$ cat src/rtl/transfer_reg_n_pkg.sv
// Shared definitions for the parametrised transfer register: shift-sequencer
// state encodings and the default 9-bit masks of the original TR block.
package transfer_reg_n_pkg;

    typedef enum logic {
        ST_IDLE  = 1'b0,
        ST_SHIFT = 1'b1
    } tr_state_e;

    localparam int unsigned DEF_WIDTH = 9;
    localparam int unsigned DEF_CNT_W = 4;

    // TR8 is excluded from zero-sense; TR6..TR8 are protected in external mode
    localparam logic [8:0] DEF_ZERO_MASK = 9'b1_0111_1111;
    localparam logic [8:0] DEF_HOLD_MASK = 9'b0_1110_0000;

endpackage

$ cat src/rtl/transfer_reg_n_if.sv
// Bus/handshake bundle between the BRA/BRB side and the transfer register.
interface transfer_reg_n_if #(
    parameter int unsigned WIDTH = 9,
    parameter int unsigned CNT_W = 4
) ();
    logic             load_a;
    logic             load_b;
    logic [WIDTH-1:0] bra;
    logic [WIDTH-1:0] brb;
    logic             clr;
    logic             exmv_n;
    logic             shift_start;
    logic [CNT_W-1:0] shift_count;
    logic             shift_dir;
    logic             sin;
    logic [WIDTH-1:0] tr;
    logic [WIDTH-1:0] trn;
    logic [WIDTH-1:0] trd;
    logic [WIDTH-1:0] trdn;
    logic             ss;
    logic             sout;
    logic             busy;
    logic             done;

    modport slave (
        input  load_a, load_b, bra, brb, clr, exmv_n,
               shift_start, shift_count, shift_dir, sin,
        output tr, trn, trd, trdn, ss, sout, busy, done
    );

    modport master (
        output load_a, load_b, bra, brb, clr, exmv_n,
               shift_start, shift_count, shift_dir, sin,
        input  tr, trn, trd, trdn, ss, sout, busy, done
    );
endinterface

$ cat src/rtl/transfer_reg_n_shift_ctl.sv
// Shift sequencer: IDLE/SHIFT FSM with down-counter, latched direction and
// the BUSY level / one-cycle DONE pulse.
module tr_shift_ctl
    import transfer_reg_n_pkg::*;
#(
    parameter int unsigned CNT_W = 4
) (
    input  logic             clk_i,
    input  logic             rstn_i,
    input  logic             start_i,
    input  logic [CNT_W-1:0] count_i,
    input  logic             dir_i,
    input  logic             clr_i,
    input  logic             load_i,
    output logic             busy_o,
    output logic             done_o,
    output logic             step_o,
    output logic             dir_o
);
    localparam logic [CNT_W-1:0] CNT_ZERO = {CNT_W{1'b0}};
    localparam logic [CNT_W-1:0] CNT_ONE  = {{(CNT_W-1){1'b0}}, 1'b1};

    tr_state_e        state_q, state_d;
    logic [CNT_W-1:0] cnt_q, cnt_d;
    logic             dir_q, dir_d;
    logic             done_q, done_d;

    // Next-state: clear aborts a sequence, a load in the same cycle outranks a start
    always_comb begin
        state_d = state_q;
        cnt_d   = cnt_q;
        dir_d   = dir_q;
        done_d  = 1'b0;
        case (state_q)
            ST_IDLE: begin
                if (start_i && !clr_i && !load_i) begin
                    if (count_i != CNT_ZERO) begin
                        state_d = ST_SHIFT;
                        cnt_d   = count_i;
                        dir_d   = dir_i;
                    end else begin
                        done_d  = 1'b1;
                    end
                end else begin
                    state_d = ST_IDLE;
                end
            end
            ST_SHIFT: begin
                if (clr_i) begin
                    state_d = ST_IDLE;
                end else begin
                    cnt_d = cnt_q - CNT_ONE;
                    if (cnt_q == CNT_ONE) begin
                        state_d = ST_IDLE;
                        done_d  = 1'b1;
                    end else begin
                        state_d = ST_SHIFT;
                    end
                end
            end
            default: begin
                state_d = ST_IDLE;
            end
        endcase
    end

    // Sequencer registers with synchronous active-low reset
    always_ff @(posedge clk_i) begin
        if (!rstn_i) begin
            state_q <= ST_IDLE;
            cnt_q   <= CNT_ZERO;
            dir_q   <= 1'b0;
            done_q  <= 1'b0;
        end else begin
            state_q <= state_d;
            cnt_q   <= cnt_d;
            dir_q   <= dir_d;
            done_q  <= done_d;
        end
    end

    assign busy_o = (state_q == ST_SHIFT);
    assign step_o = (state_q == ST_SHIFT) && !clr_i;
    assign done_o = done_q;
    assign dir_o  = dir_q;
endmodule

$ cat src/rtl/transfer_reg_n.sv
// WIDTH-bit transfer register: wired-OR dual-bus load, protected clear,
// delayed copy, masked zero-sense and a sequenced serial shifter.
module transfer_reg_n
    import transfer_reg_n_pkg::*;
#(
    parameter int unsigned      WIDTH     = DEF_WIDTH,
    parameter int unsigned      CNT_W     = DEF_CNT_W,
    parameter logic [WIDTH-1:0] ZERO_MASK = DEF_ZERO_MASK,
    parameter logic [WIDTH-1:0] HOLD_MASK = DEF_HOLD_MASK
) (
    input  logic           clk_i,
    input  logic           rstn_i,
    transfer_reg_n_if.slave bus
);
    logic [WIDTH-1:0] tr_q, tr_d;
    logic [WIDTH-1:0] trd_q;
    logic             ss_q;
    logic             sout_q, sout_d;
    logic [WIDTH-1:0] hold_s;
    logic [WIDTH-1:0] load_val_s;
    logic             load_any_s;
    logic             busy_s, done_s, step_s, dir_s;

    tr_shift_ctl #(.CNT_W(CNT_W)) u_ctl (
        .clk_i   (clk_i),
        .rstn_i  (rstn_i),
        .start_i (bus.shift_start),
        .count_i (bus.shift_count),
        .dir_i   (bus.shift_dir),
        .clr_i   (bus.clr),
        .load_i  (load_any_s),
        .busy_o  (busy_s),
        .done_o  (done_s),
        .step_o  (step_s),
        .dir_o   (dir_s)
    );

    assign load_any_s = bus.load_a | bus.load_b;

    // Register next value: clear > load (idle only) > shift step; shifts bypass protection
    always_comb begin
        hold_s     = bus.exmv_n ? {WIDTH{1'b0}} : HOLD_MASK;
        load_val_s = (bus.load_a ? bus.bra : {WIDTH{1'b0}})
                   | (bus.load_b ? bus.brb : {WIDTH{1'b0}});
        tr_d       = tr_q;
        sout_d     = sout_q;
        if (bus.clr) begin
            tr_d = tr_q & hold_s;
        end else if (load_any_s && !busy_s) begin
            tr_d = (tr_q & hold_s) | (load_val_s & ~hold_s);
        end else if (step_s) begin
            if (dir_s) begin
                tr_d   = {tr_q[WIDTH-2:0], bus.sin};
                sout_d = tr_q[WIDTH-1];
            end else begin
                tr_d   = {bus.sin, tr_q[WIDTH-1:1]};
                sout_d = tr_q[0];
            end
        end else begin
            tr_d = tr_q;
        end
    end

    // Datapath registers; TRD and SS both trail TR by one cycle
    always_ff @(posedge clk_i) begin
        if (!rstn_i) begin
            tr_q   <= {WIDTH{1'b0}};
            trd_q  <= {WIDTH{1'b0}};
            ss_q   <= 1'b1;
            sout_q <= 1'b0;
        end else begin
            tr_q   <= tr_d;
            trd_q  <= tr_q;
            ss_q   <= ~|(tr_q & ZERO_MASK);
            sout_q <= sout_d;
        end
    end

    assign bus.tr   = tr_q;
    assign bus.trn  = ~tr_q;
    assign bus.trd  = trd_q;
    assign bus.trdn = ~trd_q;
    assign bus.ss   = ss_q;
    assign bus.sout = sout_q;
    assign bus.busy = busy_s;
    assign bus.done = done_s;
endmodule

$ cat src/flat_wrapper.sv
// flat-port wrapper written by rule: the top's interface ports become plain ports
module transfer_reg_n_flat import transfer_reg_n_pkg::*;
#(
    parameter int unsigned      WIDTH     = DEF_WIDTH,
    parameter int unsigned      CNT_W     = DEF_CNT_W,
    parameter logic [WIDTH-1:0] ZERO_MASK = DEF_ZERO_MASK,
    parameter logic [WIDTH-1:0] HOLD_MASK = DEF_HOLD_MASK
)
  (clk_i, rstn_i, bus_load_a, bus_load_b, bus_bra, bus_brb, bus_clr, bus_exmv_n, bus_shift_start, bus_shift_count, bus_shift_dir, bus_sin, bus_tr, bus_trn, bus_trd, bus_trdn, bus_ss, bus_sout, bus_busy, bus_done);
  transfer_reg_n_if #(.WIDTH(WIDTH), .CNT_W(CNT_W)) bus_i ();
  input  logic clk_i;
  input  logic rstn_i;
  input wire logic [$bits(bus_i.load_a)-1:0] bus_load_a;
  input wire logic [$bits(bus_i.load_b)-1:0] bus_load_b;
  input wire logic [$bits(bus_i.bra)-1:0] bus_bra;
  input wire logic [$bits(bus_i.brb)-1:0] bus_brb;
  input wire logic [$bits(bus_i.clr)-1:0] bus_clr;
  input wire logic [$bits(bus_i.exmv_n)-1:0] bus_exmv_n;
  input wire logic [$bits(bus_i.shift_start)-1:0] bus_shift_start;
  input wire logic [$bits(bus_i.shift_count)-1:0] bus_shift_count;
  input wire logic [$bits(bus_i.shift_dir)-1:0] bus_shift_dir;
  input wire logic [$bits(bus_i.sin)-1:0] bus_sin;
  output wire logic [$bits(bus_i.tr)-1:0] bus_tr;
  output wire logic [$bits(bus_i.trn)-1:0] bus_trn;
  output wire logic [$bits(bus_i.trd)-1:0] bus_trd;
  output wire logic [$bits(bus_i.trdn)-1:0] bus_trdn;
  output wire logic [$bits(bus_i.ss)-1:0] bus_ss;
  output wire logic [$bits(bus_i.sout)-1:0] bus_sout;
  output wire logic [$bits(bus_i.busy)-1:0] bus_busy;
  output wire logic [$bits(bus_i.done)-1:0] bus_done;
  assign bus_i.load_a = bus_load_a;
  assign bus_i.load_b = bus_load_b;
  assign bus_i.bra = bus_bra;
  assign bus_i.brb = bus_brb;
  assign bus_i.clr = bus_clr;
  assign bus_i.exmv_n = bus_exmv_n;
  assign bus_i.shift_start = bus_shift_start;
  assign bus_i.shift_count = bus_shift_count;
  assign bus_i.shift_dir = bus_shift_dir;
  assign bus_i.sin = bus_sin;
  assign bus_tr = bus_i.tr;
  assign bus_trn = bus_i.trn;
  assign bus_trd = bus_i.trd;
  assign bus_trdn = bus_i.trdn;
  assign bus_ss = bus_i.ss;
  assign bus_sout = bus_i.sout;
  assign bus_busy = bus_i.busy;
  assign bus_done = bus_i.done;
  transfer_reg_n #(.WIDTH(WIDTH), .CNT_W(CNT_W), .ZERO_MASK(ZERO_MASK), .HOLD_MASK(HOLD_MASK)) u_core (.clk_i(clk_i), .rstn_i(rstn_i), .bus(bus_i));
endmodule
$ cat config.mk
export PLATFORM = ihp-sg13g2
export DESIGN_NAME = transfer_reg_n_flat
export DESIGN_NICKNAME = d
export VERILOG_FILES = /design/src/rtl/transfer_reg_n_pkg.sv /design/src/rtl/transfer_reg_n_if.sv /design/src/rtl/transfer_reg_n_shift_ctl.sv /design/src/rtl/transfer_reg_n.sv /design/src/flat_wrapper.sv
export SDC_FILE = /design/constraint.sdc
export NUM_CORES = 1
export LEC_CHECK = 0
export BUFFER_PORTS_ARGS = -buffer_cell sg13g2_buf_2
export CAP_MARGIN = 30
export CORE_MARGIN = 20
export CORE_UTILIZATION = 50
export CTS_CLUSTER_DIAMETER = 100
export CTS_CLUSTER_SIZE = 4
export DETAILED_ROUTE_END_ITERATION = 10
export PLACE_DENSITY_LB_ADDON = 0.08
export SLEW_MARGIN = 20
export SYNTH_ARGS = -nofsm -noshare
export SYNTH_HDL_FRONTEND = slang
export SYNTH_SLANG_ARGS = --single-unit
$ cat constraint.sdc
create_clock -name clk_i -period 2.9 [get_ports clk_i]
set_input_delay 0.58 -clock clk_i [delete_from_list [all_inputs] [get_ports clk_i]]
set_output_delay 0.58 -clock clk_i [all_outputs]
set_load 0.01 [all_outputs]
Word level (Yosys, flattened, before mapping) --
Index checks and enable logic that the tools add are counted.
Word-level totals: bits in registers 27, latch bits 0, RAM bits 0, memory bits (read-only) 0, bits of input ports 31, output and inout bits 40, logic and storage cells 60, memories 0
Operators by class: add/subtract/negate cells 1, multipliers 0, divide/modulo/power cells 0, order comparisons 0, equal/unequal tests 4, shift-type cells 0, mux-type cells 22, bitwise gates (word level) 11, reduce and logical (&&, ||, !) cells 14
Operator list (number):
- 2-to-1 mux 9 bit | 6
- NOT 9 bit | 3
- bitwise AND 9 bit | 2
- OR 9 bit | 2
- 2-to-1 mux 4 bit | 3
- 2-to-1 mux 1 bit | 9
- AND reduction 3 bit | 3
- 2-to-1 mux 8 bit | 1
- case mux 4 bit (2 select lines) | 1
- OR reduction 8 bit | 1
- inequality test 2 bit, second input constant | 3
- equality test 4 x 1 -> 1 bit, second input constant | 1
- logical AND 1 bit | 4
- zero test 1 bit | 4
- case mux 1 bit (2 select lines) | 2
- nonzero test 4 bit | 1
- subtractor 4 x 1 -> 4 bit, second input constant | 1
- NOT 1 bit | 3
- nonzero test 3 bit | 1
- OR 1 bit | 1

Depth between registers and ports, before layout --
Gate-level depths: netlist (run 1).
word-level depth 6, mapped depth 6, gate-level depth less buffers 4

Modules after synthesis --
Synthesis (run 1) repeated with hierarchy kept, for this count alone.
Second synthesis, totals: cells, all modules 195, area total of the unflattened synthesis 2977.0 µm²
Modules (own cells, without submodules):
- transfer_reg_n | times used 1, cells an instance 138, area an instance 2140.5 µm², sequential area each 979.8 µm²
- tr_shift_ctl | times used 1, cells an instance 57, area an instance 836.4 µm², sequential area each 342.9 µm²

Worst setup path after synthesis (run 1) --
OpenSTA, ideal clock, no wires.
kind input to register, start point input port bus_clr, end point register u_core.u_ctl.cnt_q[3], setup time 0.116 ns, arrival time 1.223 ns, required time 2.784 ns, path slack 1.561 ns, cell stages on the path 5, path buffers 1, cell sequence nor4_2 nand3_1 buf_4 a221oi_1 or3_1
On the way: cells in the longest elaborated chain, start to end 5, elaborated cells on any way between the ends 6, classes of those cells eq/ne: 2; reduce/logical: 4
Ends and longest elaborated chain:
- from (decl) | RTL line flat_wrapper.sv:17 | input wire logic [$bits(bus_i.clr)-1:0] bus_clr;
- zero test 1 bit | RTL line transfer_reg_n_shift_ctl.sv:36 | if (start_i && !clr_i && !load_i) begin
- logical AND 1 bit (2 in series) | RTL line transfer_reg_n_shift_ctl.sv:36
- inequality test 2 bit (no line)
- AND reduction 3 bit (no line) *
- to (signal assigned) | RTL line transfer_reg_n_shift_ctl.sv:76 | cnt_q <= cnt_d;
- to (decl) | RTL line transfer_reg_n_shift_ctl.sv:24 | logic [CNT_W-1:0] cnt_q, cnt_d;
Mark *: on every way between the ends. The rest lies on a longest branch, timed or not. A chain may end at the register's enable or synchronous reset.

Worst setup path in the final report (run 1) --
start point input port bus_load_a, end point register u_core.u_ctl.cnt_q[3]
On the way: cells in the longest elaborated chain, start to end 5
Ends and longest elaborated chain:
- from (decl) | RTL line flat_wrapper.sv:13 | input wire logic [$bits(bus_i.load_a)-1:0] bus_load_a;
- OR 1 bit | RTL line transfer_reg_n.sv:38 | assign load_any_s = bus.load_a | bus.load_b;
- zero test 1 bit | RTL line transfer_reg_n_shift_ctl.sv:36
- logical AND 1 bit | RTL line transfer_reg_n_shift_ctl.sv:36
- inequality test 2 bit (no line)
- AND reduction 3 bit (no line)
No other way between the ends.

==> flow_metrics.py, run 1 <==
metrics = {
    "synthesis": {
        "synth-seq-area-share_pct": 48.2,
        "synth.area.top_cells": "dfrbpq_1 48%, mux2_1 7.3%, o21ai_1 6.9%, inv_1 5.2%, a22oi_1 5.1%",
        "syn_avg_cell_area_um2": 15.2,
        "ys_ff_latch": 27,
        "yosys.cell_types.count": 25,
        "synth_top_area_share_pct": 48.2,
        "yosys_warnings": 1,
        "netlist_area_mm2": 0.00275,
        "yosysTopAreaCell": "dfrbpq_1",
        "syn_inst": 181,
    },
    "floorplan": {
        "start_util_pct": 54.6,
        "die-area_mm2": 0.0130,
        "die_y_um": 114,
        "taps": 0,
        "rows": 18,
        "io_pins": 71,
        "core_region_area_mm2": 0.00503,
        "dieWidth_um": 114,
    },
    "pwr": {
        "p_sw_share_pct": 17.0,
        "combPwrFrac_pct": 11.4,
        "leakagePower_nw": 103,
        "intPower_mw": 0.622,
        "p_sw_mw": 0.128,
        "pwr-share-seq_pct": 69.8,
        "ir_drop_mv": 2.51,
        "p_per_area_mw_per_mm2": 207,
        "power_frac_clock_pct": 18.8,
    },
    "critical_path": {
        "cp_slowest_cell": "nand3_1",
        "slowest_delay_ns": 0.32,
        "worstPathRequired_ns": 2.99,
        "cp_cell_sequence": "buf_2, nor4_2, nand3_1, a221oi_1, or3_1",
        "endpoint_kind": "flip-flop",
        "crit_type": "in2reg",
        "start_kind": "primary input",
        "cp_max_fo": 7,
        "path_buf_inv": 1,
        "crit_family": "simple AND/OR/NAND/NOR gates",
        "critPathArrivalTime_ns": 1.56,
    },
    "global_route": {
        "grt_usage_pct": 6.95,
        "grt_first_pass_wirelength_mm": 9.52,
        "grt_pass1_vias": 1484,
        "grt_max_degree": 9,
        "gr-total-overflow": 0,
        "antenna_found_initial": 0,
    },
    "layout": {
        "fill_cells": 262,
        "nets": 314,
        "syn_to_final_growth_pct": 32.3,
        "diodes": 0,
        "drive_above_1_share_pct": 27.0,
    },
    "sta": {
        "min_period_over_period_pct": 50.6,
        "hold_violations": 0,
        "holdWs_ns": 0.307,
        "clock_skew_ns": 0.00582,
        "drv_fanout": 0,
        "setup-violations-final": 0,
        "worst_slew_pin_slew_ns": 0.299,
        "rsz0062_at_grt": "false",
        "max_freq_ghz": 0.681,
        "slew_violations": 0,
        "setup_slack_ns": 1.43,
        "fin_crit_ns": 1.47,
        "setup-tns-final_ns": 0,
        "max_slew_margin_pct": 88.1,
    },
    "clock_tree": {
        "cts_buffer_depth": 2,
        "cts_tree": "built",
        "htree_levels": 2,
        "ctsHoldBuffers": 0,
        "clk_latency_ns": 0.20,
        "path_clk_slew_ns": 0.05,
        "root_buffer": "buf_4",
        "post_cts_resized": 0,
        "clock_sinks": 27,
        "numCtsBuffers": 5,
        "cts_setup_buffers": 0,
    },
    "routing": {
        "dr.pass1.iters": 4,
        "route.detailed.drc": 0,
        "vias": 1436,
        "wl_metal2_mm": 3.12,
        "dr_wl_metal4_um": 75,
        "routedWlPerCell_um": 22.2,
        "wl_metal3_mm": 3.06,
        "drt_first_iter_violations": 52,
        "routed_wl_mm": 6.25,
        "antenna_left": 0,
        "viasPerCell": 5.09,
    },
    "place": {
        "portBuffers": 70,
        "gp_congestion": 0.536,
        "pre_cts_ws_ns": 1.24,
        "dp_hpwl_mm": 5.19,
    },
    "job": {
        "maxCapViolCount": 0,
    },
    "hold_path": {
        "hp-class": "reg2reg",
    },
    "run_status": {
        "status": "finished, final reports clean",
    },
}
[synth_stat cells, drive strengths merged]
library cell  instances
nor4                  4
a22oi                13
nand3                 3
nand2b                2
inv                  26
and2                  4
or4                   1
a21o                  3
nor2                 15
a221oi                2
buf                   8
and4                  2
a21oi                 9
nor2b                 5
o21ai                21
nand2                18
mux2                 11
tiehi                 1
or2                   1
or3                   2
nor3                  3
dfrbpq               27
[worst register-to-register path: cells and delay by family (launching register included)]
kind            cells  stage delay, ns
compound gates      1            0.22
flops               1            0.24
simple gates        3            0.63
[logic make-up (layout without fill, tap and decap cells)]
| group | after synthesis | count (layout) | share of synthesized area (%) |
|---|---|---|---|
| DFF | 27 | 27 | 48.2 |
| other | 1 | 27 | 0.264 |
| AOI/OAI and AO/OA | 48 | 48 | 17.5 |
| muxes | 11 | 11 | 7.27 |
| and+or+nand+nor | 60 | 60 | 19.2 |
| buffers and inverters | 34 | 109 | 7.60 |
[cells in the final DEF (no fill, tap or decap), drive strengths merged]
master  synthesis  final
buf             8     82
inv            26     27
dfrbpq         27     27
tiehi           1     27
o21ai          21     21
nand2          18     18
nor2           15     15
a22oi          13     13
mux2           11     11
a21oi           9      9
nor2b           5      5
and2            4      4
nor4            4      4
nand3           3      3
nor3            3      3
a21o            3      3
nand2b          2      2
a221oi          2      2
and4            2      2
or3             2      2
or2             1      1
or4             1      1
[layer usage]
metal	track usage [%]	share of wire [%]	up-vias
Metal1	-	-	812
Metal2	16.8	50	593
Metal3	11.6	49	31
Metal4	0	1.2	0
Metal5	0	0	-
[final timing paths]
check	startpoint	endpoint	slack (ns)	cells past startpoint
worst max-delay path	bus_load_a	u_core.u_ctl.cnt_q[3]	1.43	5
worst min-delay path	u_core.bus.tr[2]	u_core.bus.tr[2]	0.31	2
worst max register to register	u_core.u_ctl.busy_o	u_core.u_ctl.cnt_q[3]	1.70	4
worst min register to register	u_core.bus.tr[2]	u_core.bus.tr[2]	0.31	2
[through the flow]
stage	std cells	area [um^2]	util (%)	total power, mW
2_1_floorplan	207	2930	-	0.575
3_3_place_gp	276	3550	70.6	0.614
3_5_place_dp	276	3550	70.6	0.615
4_1_cts	282	3630	72.2	0.756
5_1_grt	282	3630	72.2	0.779
6_report	282	3630	72.2	0.750
[power by group through the flow]
stage               Clock, mW  Sequential (mW)  Combinational, mW
floorplan                   0            0.531             0.0445
global placement            0            0.530             0.0841
detailed placement          0            0.530             0.0850
CTS                     0.147            0.523             0.0858
global route            0.159            0.524             0.0956
finish                  0.141            0.524             0.0855
[state kept, by name, indices dropped and copies added (netlist names)]
| name | count |
|---|---|
| u_core.bus.ss | 1 |
| u_core.u_ctl.busy_o | 1 |
| u_core.u_ctl.cnt_q | 4 |
| u_core.u_ctl.done_o | 1 |
| u_core.bus.tr | 9 |
| u_core.bus.trd | 9 |
| u_core.u_ctl.dir_o | 1 |
| u_core.bus.sout | 1 |
[layout make-up]
| cell class | count | area, um^2 | area share, % |
|---|---|---|---|
| clock buffers | 5 | 72.6 | 2.00 |
| clock inverters | 1 | 5.44 | 0.150 |
| inverters | 26 | 142 | 3.90 |
| multi-input cells | 119 | 1210 | 33.2 |
| flip-flops and latches | 27 | 1320 | 36.4 |
| tie cells | 27 | 196 | 5.40 |
| repair buffers | 77 | 686 | 18.9 |
(Power assumes the default switching activity.)
==> run 2: changes to the inputs <==
--- a/config.mk
+++ b/config.mk
@@ -5,10 +5,11 @@
 export SDC_FILE = /design/constraint.sdc
 export NUM_CORES = 1
 export LEC_CHECK = 0
+export ABC_AREA = 1
 export BUFFER_PORTS_ARGS = -buffer_cell sg13g2_buf_2
 export CAP_MARGIN = 30
 export CORE_MARGIN = 20
-export CORE_UTILIZATION = 50
+export CORE_UTILIZATION = 45
 export CTS_CLUSTER_DIAMETER = 100
 export CTS_CLUSTER_SIZE = 4
 export DETAILED_ROUTE_END_ITERATION = 10
==> constraint.sdc (replaced) <==
create_clock -name clk_i -period 1.2 [get_ports clk_i]
set_input_delay 0.24 -clock clk_i [delete_from_list [all_inputs] [get_ports clk_i]]
set_output_delay 0.24 -clock clk_i [all_outputs]
set_load 0.01 [all_outputs]
==> flow_metrics.py, run 2 <==
metrics = {
    "run_status": {
        "status": "finished, final reports clean",
    },
    "clock_tree": {
        "path_clk_slew_ns": 0.05,
        "numCtsBuffers": 5,
        "cts_buffer_depth": 2,
        "post_cts_resized": 0,
        "clk_latency_ns": 0.20,
        "clock_sinks": 27,
        "cts_tree": "built",
        "ctsHoldBuffers": 0,
        "cts_setup_buffers": 0,
        "root_buffer": "buf_4",
        "htree_levels": 2,
    },
    "place": {
        "portBuffers": 70,
        "gp_congestion": 0.537,
        "dp_hpwl_mm": 5.66,
        "placed_cell_area_mm2": 0.00376,
        "pre_cts_ws_ns": 0.143,
    },
    "critical_path": {
        "rr_startpoint": "u_core.u_ctl.busy_o",
        "critPathArrivalTime_ns": 0.75,
        "slowest_delay_ns": 0.22,
        "endpoint_kind": "output port",
        "cp_max_fo": 8,
        "ff2ff_setup_slack_ns": 0.23,
        "path_buf_inv": 2,
        "worstRegToRegCells": 7,
        "worstSetupEndpoint": "bus_busy",
        "cp.depth": 2,
        "start_kind": "flip-flop",
        "cp_cell_sequence": "buf_1, buf_2",
        "critPathLaunch": "u_core.u_ctl.busy_o",
        "r2r_end": "u_core.bus.tr[2]",
        "worstPathRequired_ns": 0.96,
        "cp_slowest_cell": "dfrbpq_1",
        "crit_family": "buffers and inverters",
        "crit_type": "reg2out",
    },
    "sta": {
        "fin_crit_ns": 0.995,
        "drv_fanout": 0,
        "setup_slack_ns": 0.205,
        "hold_violations": 0,
        "clock_skew_ns": 0.00562,
        "setup-tns-final_ns": 0,
        "setup-violations-final": 0,
        "worst_slew_pin_slew_ns": 0.183,
        "rsz0062_at_grt": "false",
        "max_slew_margin_pct": 92.7,
        "max_freq_ghz": 1.01,
        "min_period_over_period_pct": 82.9,
        "slew_violations": 0,
    },
    "hold_path": {
        "hp-class": "in2reg",
    },
    "layout": {
        "fin_util_pct": 62.6,
        "most-common-layout-cells": "70 x buf_2, 64 x nand2_1, 47 x inv_1, 28 x o21ai_1",
        "finalInstanceArea_mm2": 0.00384,
        "drive_above_1_share_pct": 27.2,
        "nets": 367,
        "syn_to_final_growth_pct": 28.2,
        "fill_cells": 368,
        "diodes": 0,
        "final_common_cell": "buf_2",
    },
    "pwr": {
        "p_per_area_mw_per_mm2": 483,
        "leakagePower_nw": 155,
        "power_mw": 1.85,
        "ir_drop_mv": 4.48,
    },
    "floorplan": {
        "die_y_um": 122,
        "die-area_mm2": 0.0148,
        "taps": 0,
        "dieWidth_um": 122,
        "core_region_area_mm2": 0.00613,
        "io_pins": 71,
        "start_util_pct": 48.8,
        "rows": 20,
    },
    "synthesis": {
        "synth-seq-area-share_pct": 44.2,
        "syn_avg_cell_area_um2": 12.9,
        "synth-main-ff-cell": "dfrbpq_1",
        "syn_inst": 232,
        "yosys_warnings": 1,
        "ys_ff_latch": 27,
        "synth_top_area_share_pct": 44.2,
        "yosys.cell_types.count": 27,
        "synth_compound_area_share_pct": 10.3,
        "netlist_area_mm2": 0.00299,
        "synth.area.top_cells": "dfrbpq_1 44%, nand2_1 16%, o21ai_1 8.5%, inv_1 8.4%, nand3_1 3.6%",
        "synthMuxAreaShare_pct": 0.606,
        "synthXorXnorAreaFrac_pct": 0.970,
        "ys_top_cells_by_count": "64 x nand2_1, 46 x inv_1, 28 x o21ai_1, 27 x dfrbpq_1, 12 x nand3_1",
        "yosysMostFrequentCell": "nand2_1",
        "yosysTopAreaCell": "dfrbpq_1",
        "yosys.area_share.simple_pct": 31.2,
        "synth_comb_area_leader": "simple AND/OR/NAND/NOR gates",
    },
    "job": {
        "maxCapViolCount": 0,
    },
    "global_route": {
        "gr-total-overflow": 0,
        "grt_usage_pct": 6.43,
        "grt_max_degree": 9,
        "grt_first_pass_wirelength_mm": 10.2,
        "grt_pass1_vias": 1577,
        "antenna_found_initial": 0,
    },
    "routing": {
        "antenna_left": 0,
        "route.detailed.drc": 0,
        "drt_first_iter_violations": 71,
        "vias": 1561,
        "routed_wl_mm": 6.65,
        "routedWlPerCell_um": 19.8,
        "viasPerCell": 4.66,
        "dr.pass1.iters": 4,
    },
}
==> run 2: kinds of logic after synthesis <==
| family | after synthesis |
|---|---|
| compound gates | 34 |
| xor+xnor | 2 |
| buf+inv | 54 |
| flops | 27 |
| mux | 1 |
| other cells | 1 |
| simple gates | 113 |
==> run 2: metrics by stage <==
stage | cells | hold slack (ns)
after floorplan | 258 | 0.288
after global routing | 335 | 0.220
after CTS | 335 | 0.227
final | 335 | 0.235
after detailed placement | 329 | 0.294
after global placement | 329 | 0.291
==> run 2: how the worst min path moves through the flow <==
| stage | startpoint | end | cells past startpoint |
|---|---|---|---|
| after floorplan | u_core.bus.tr[7] | u_core.bus.trd[7] | 2 |
| after global placement | u_core.bus.tr[7] | u_core.bus.trd[7] | 2 |
| after detailed placement | u_core.bus.tr[7] | u_core.bus.trd[7] | 2 |
| after CTS | bus_shift_dir | u_core.u_ctl.dir_o | 3 |
| after global routing | bus_shift_dir | u_core.u_ctl.dir_o | 3 |
| final | bus_shift_dir | u_core.u_ctl.dir_o | 3 |
==> run 2: final cells by class <==
type | instances | area (um^2) | share of cell area [%]
Sequential cell | 27 | 1320 | 34.5
Multi-Input combinational cell | 150 | 1290 | 33.6
Timing Repair Buffer | 77 | 686 | 17.9
Inverter | 48 | 269 | 6.99
Tie cell | 27 | 196 | 5.10
Clock buffer | 5 | 72.6 | 1.89
Clock inverter | 1 | 5.44 | 0.142
==> run 2: report_power, final <==
part           internal [mW]  total [mW]  switching, mW
combinational         0.0985       0.231          0.133
sequential              1.25        1.27         0.0161
clock                  0.157       0.352          0.195
total                   1.51        1.85          0.344
==> run 2: layer usage <==
layer	share of wire (%)	wire [um]	up-vias	global-route usage, %
Metal5	0	0	-	0
Metal4	1.2	77	0	0
Metal3	46	3080	12	10.7
Metal2	53	3490	637	15.7
Metal1	-	-	912	-
==> run 2: worst register-to-register path, stage delays in order, from the launching register on <==
cell      delay [ns]
dfrbpq_1        0.22
nor2_2          0.06
nand2_2         0.06
inv_2           0.08
nor2_2          0.12
nand2_2         0.14
a21oi_1         0.10
nand2b_1        0.08
==> run 3: changes to the inputs <==
==> constraint.sdc (replaced) <==
create_clock -name clk_i -period 0.9 [get_ports clk_i]
set_input_delay 0.18 -clock clk_i [delete_from_list [all_inputs] [get_ports clk_i]]
set_output_delay 0.18 -clock clk_i [all_outputs]
set_load 0.01 [all_outputs]
==> flow_metrics.py, run 3 (synthesis gave the netlist of run 2 again) <==
metrics = {
    "pwr": {
        "combPwrFrac_pct": 13.5,
        "leakagePower_nw": 146,
        "p_sw_mw": 0.453,
        "power_frac_clock_pct": 18.4,
        "p_sw_share_pct": 18.2,
        "p_per_area_mw_per_mm2": 617,
        "intPower_mw": 2.03,
        "power_mw": 2.49,
        "ir_drop_mv": 9.77,
        "pwr-share-seq_pct": 68.1,
    },
    "global_route": {
        "gr-total-overflow": 0,
        "grt_max_degree": 9,
        "grt_pass1_vias": 1718,
        "grt_usage_pct": 6.55,
        "antenna_found_initial": 0,
        "grt_first_pass_wirelength_mm": 10.6,
    },
    "sta": {
        "max_slew_margin_pct": 93.4,
        "fin_crit_ns": 0.867,
        "clock_skew_ns": 0.00772,
        "setup-violations-final": 0,
        "hold_violations": 0,
        "holdWs_ns": 0.172,
        "slew_violations": 0,
        "drv_fanout": 0,
        "rsz0062_at_grt": "true",
        "max_freq_ghz": 1.15,
        "worst_slew_pin_slew_ns": 0.165,
        "min_period_over_period_pct": 96.4,
    },
    "clock_tree": {
        "root_buffer": "buf_4",
        "numCtsBuffers": 5,
        "clk_latency_ns": 0.19,
        "htree_levels": 2,
        "clock_sinks": 27,
        "cts_tree": "built",
        "path_clk_slew_ns": 0.05,
        "cts_buffer_depth": 2,
    },
    "layout": {
        "diodes": 0,
        "fin_util_pct": 65.7,
        "fill_cells": 359,
        "final_common_cell": "buf_2",
        "drive_above_1_share_pct": 28.2,
        "fin_cells": 354,
        "nets": 386,
        "finalInstanceArea_mm2": 0.00403,
        "syn_to_final_growth_pct": 34.5,
        "most-common-layout-cells": "74 x buf_2, 64 x nand2_1, 47 x inv_1, 28 x o21ai_1, 27 x tiehi",
    },
    "critical_path": {
        "critPathArrivalTime_ns": 0.93,
        "critPathLaunch": "u_core.u_ctl.busy_o",
        "start_kind": "flip-flop",
        "endpoint_kind": "flip-flop",
        "cp_max_fo": 8,
        "rr_startpoint": "u_core.u_ctl.busy_o",
        "worstPathRequired_ns": 0.96,
        "crit_type": "reg2reg",
    },
    "floorplan": {
        "die-area_mm2": 0.0148,
        "taps": 0,
        "rows": 20,
        "dieWidth_um": 122,
        "start_util_pct": 48.8,
        "core_region_area_mm2": 0.00613,
        "io_pins": 71,
        "die_y_um": 122,
    },
    "routing": {
        "drt_first_iter_violations": 72,
        "antenna_left": 0,
        "viasPerCell": 4.68,
        "vias": 1656,
        "dr.pass1.iters": 4,
        "route.detailed.drc": 0,
        "routed_wl_mm": 6.95,
        "routedWlPerCell_um": 19.6,
    },
    "hold_path": {
        "hp-class": "in2reg",
        "hold_path.startpoint": "rstn_i",
    },
    "place": {
        "placed_cell_area_mm2": 0.00391,
        "portBuffers": 70,
        "gp_congestion": 0.542,
        "dpl.cell_count": 344,
        "dp_hpwl_mm": 5.88,
    },
    "job": {
        "maxCapViolCount": 0,
    },
    "run_status": {
        "status": "finished, final reports clean",
    },
}
==> run 3: cell types whose count changed in the layout (fill, tap and decap cells not counted), sizes merged <==
cell | before | now
buf | 82 | 101
==> run 3: layout make-up <==
| class | count | area (um^2) | share of cell area (%) |
|---|---|---|---|
| flip-flops and latches | 27 | 1330 | 32.9 |
| multi-input cells | 150 | 1290 | 32.0 |
| repair buffers | 96 | 871 | 21.6 |
| inverters | 48 | 269 | 6.67 |
| tie cells | 27 | 196 | 4.86 |
| clock buffers | 5 | 72.6 | 1.80 |
| clock inverters | 1 | 5.44 | 0.135 |
==> run 3: per-layer routing <==
layer | share of wire [%] | global-route usage [%] | wire, um
Metal2 | 53 | 16.2 | 3710
Metal3 | 45 | 10.7 | 3140
Metal4 | 1.6 | 0 | 109
Metal5 | 0 | 0 | 0
==> run 3: critical path, stage by stage, from the launching register on <==
cell and delay [ns]:
dfrbpq_2 0.21, buf_1 0.08, nor2_2 0.08, buf_4 0.13, buf_1 0.09, o21ai_1 0.07, o21ai_1 0.09
==> run 3: power by group through the flow <==
stage / clock, mW / sequential (mW) / combinational [mW]
after CTS: 0.469 / 1.69 / 0.334
final: 0.456 / 1.69 / 0.336
after detailed placement: 0 / 1.72 / 0.332
after floorplan: 0 / 1.72 / 0.177
after global placement: 0 / 1.72 / 0.327
after global routing: 0.508 / 1.70 / 0.377
==> run 3: repair_timing <==
action                                  in CTS  in global routing
hold buffers                                 0                  0
setup buffers                                0                  4
endpoints found under the setup margin       1                 12
pin swaps                                    0                  6
resized for setup                            1                  3
==> run 3: path summary, 6_finish.rpt <==
path                                           to  slack, ns  cells past startpoint
worst min register to register  u_core.bus.trd[7]       0.30                      2
worst max register to register   u_core.bus.tr[8]       0.03                      6
worst min-delay path            u_core.bus.trd[6]       0.17                      3
worst max-delay path             u_core.bus.tr[8]       0.03                      6
==> run 3: through the flow <==
| stage | setup WS, ns | TNS, ns |
|---|---|---|
| global route | -0.0307 | -0.136 |
| detailed placement | -0.0316 | -0.157 |
| global placement | -0.00959 | -0.0289 |
| CTS | 0.0112 | 0 |
| finish | 0.0328 | 0 |
| floorplan | 0.0142 | 0 |
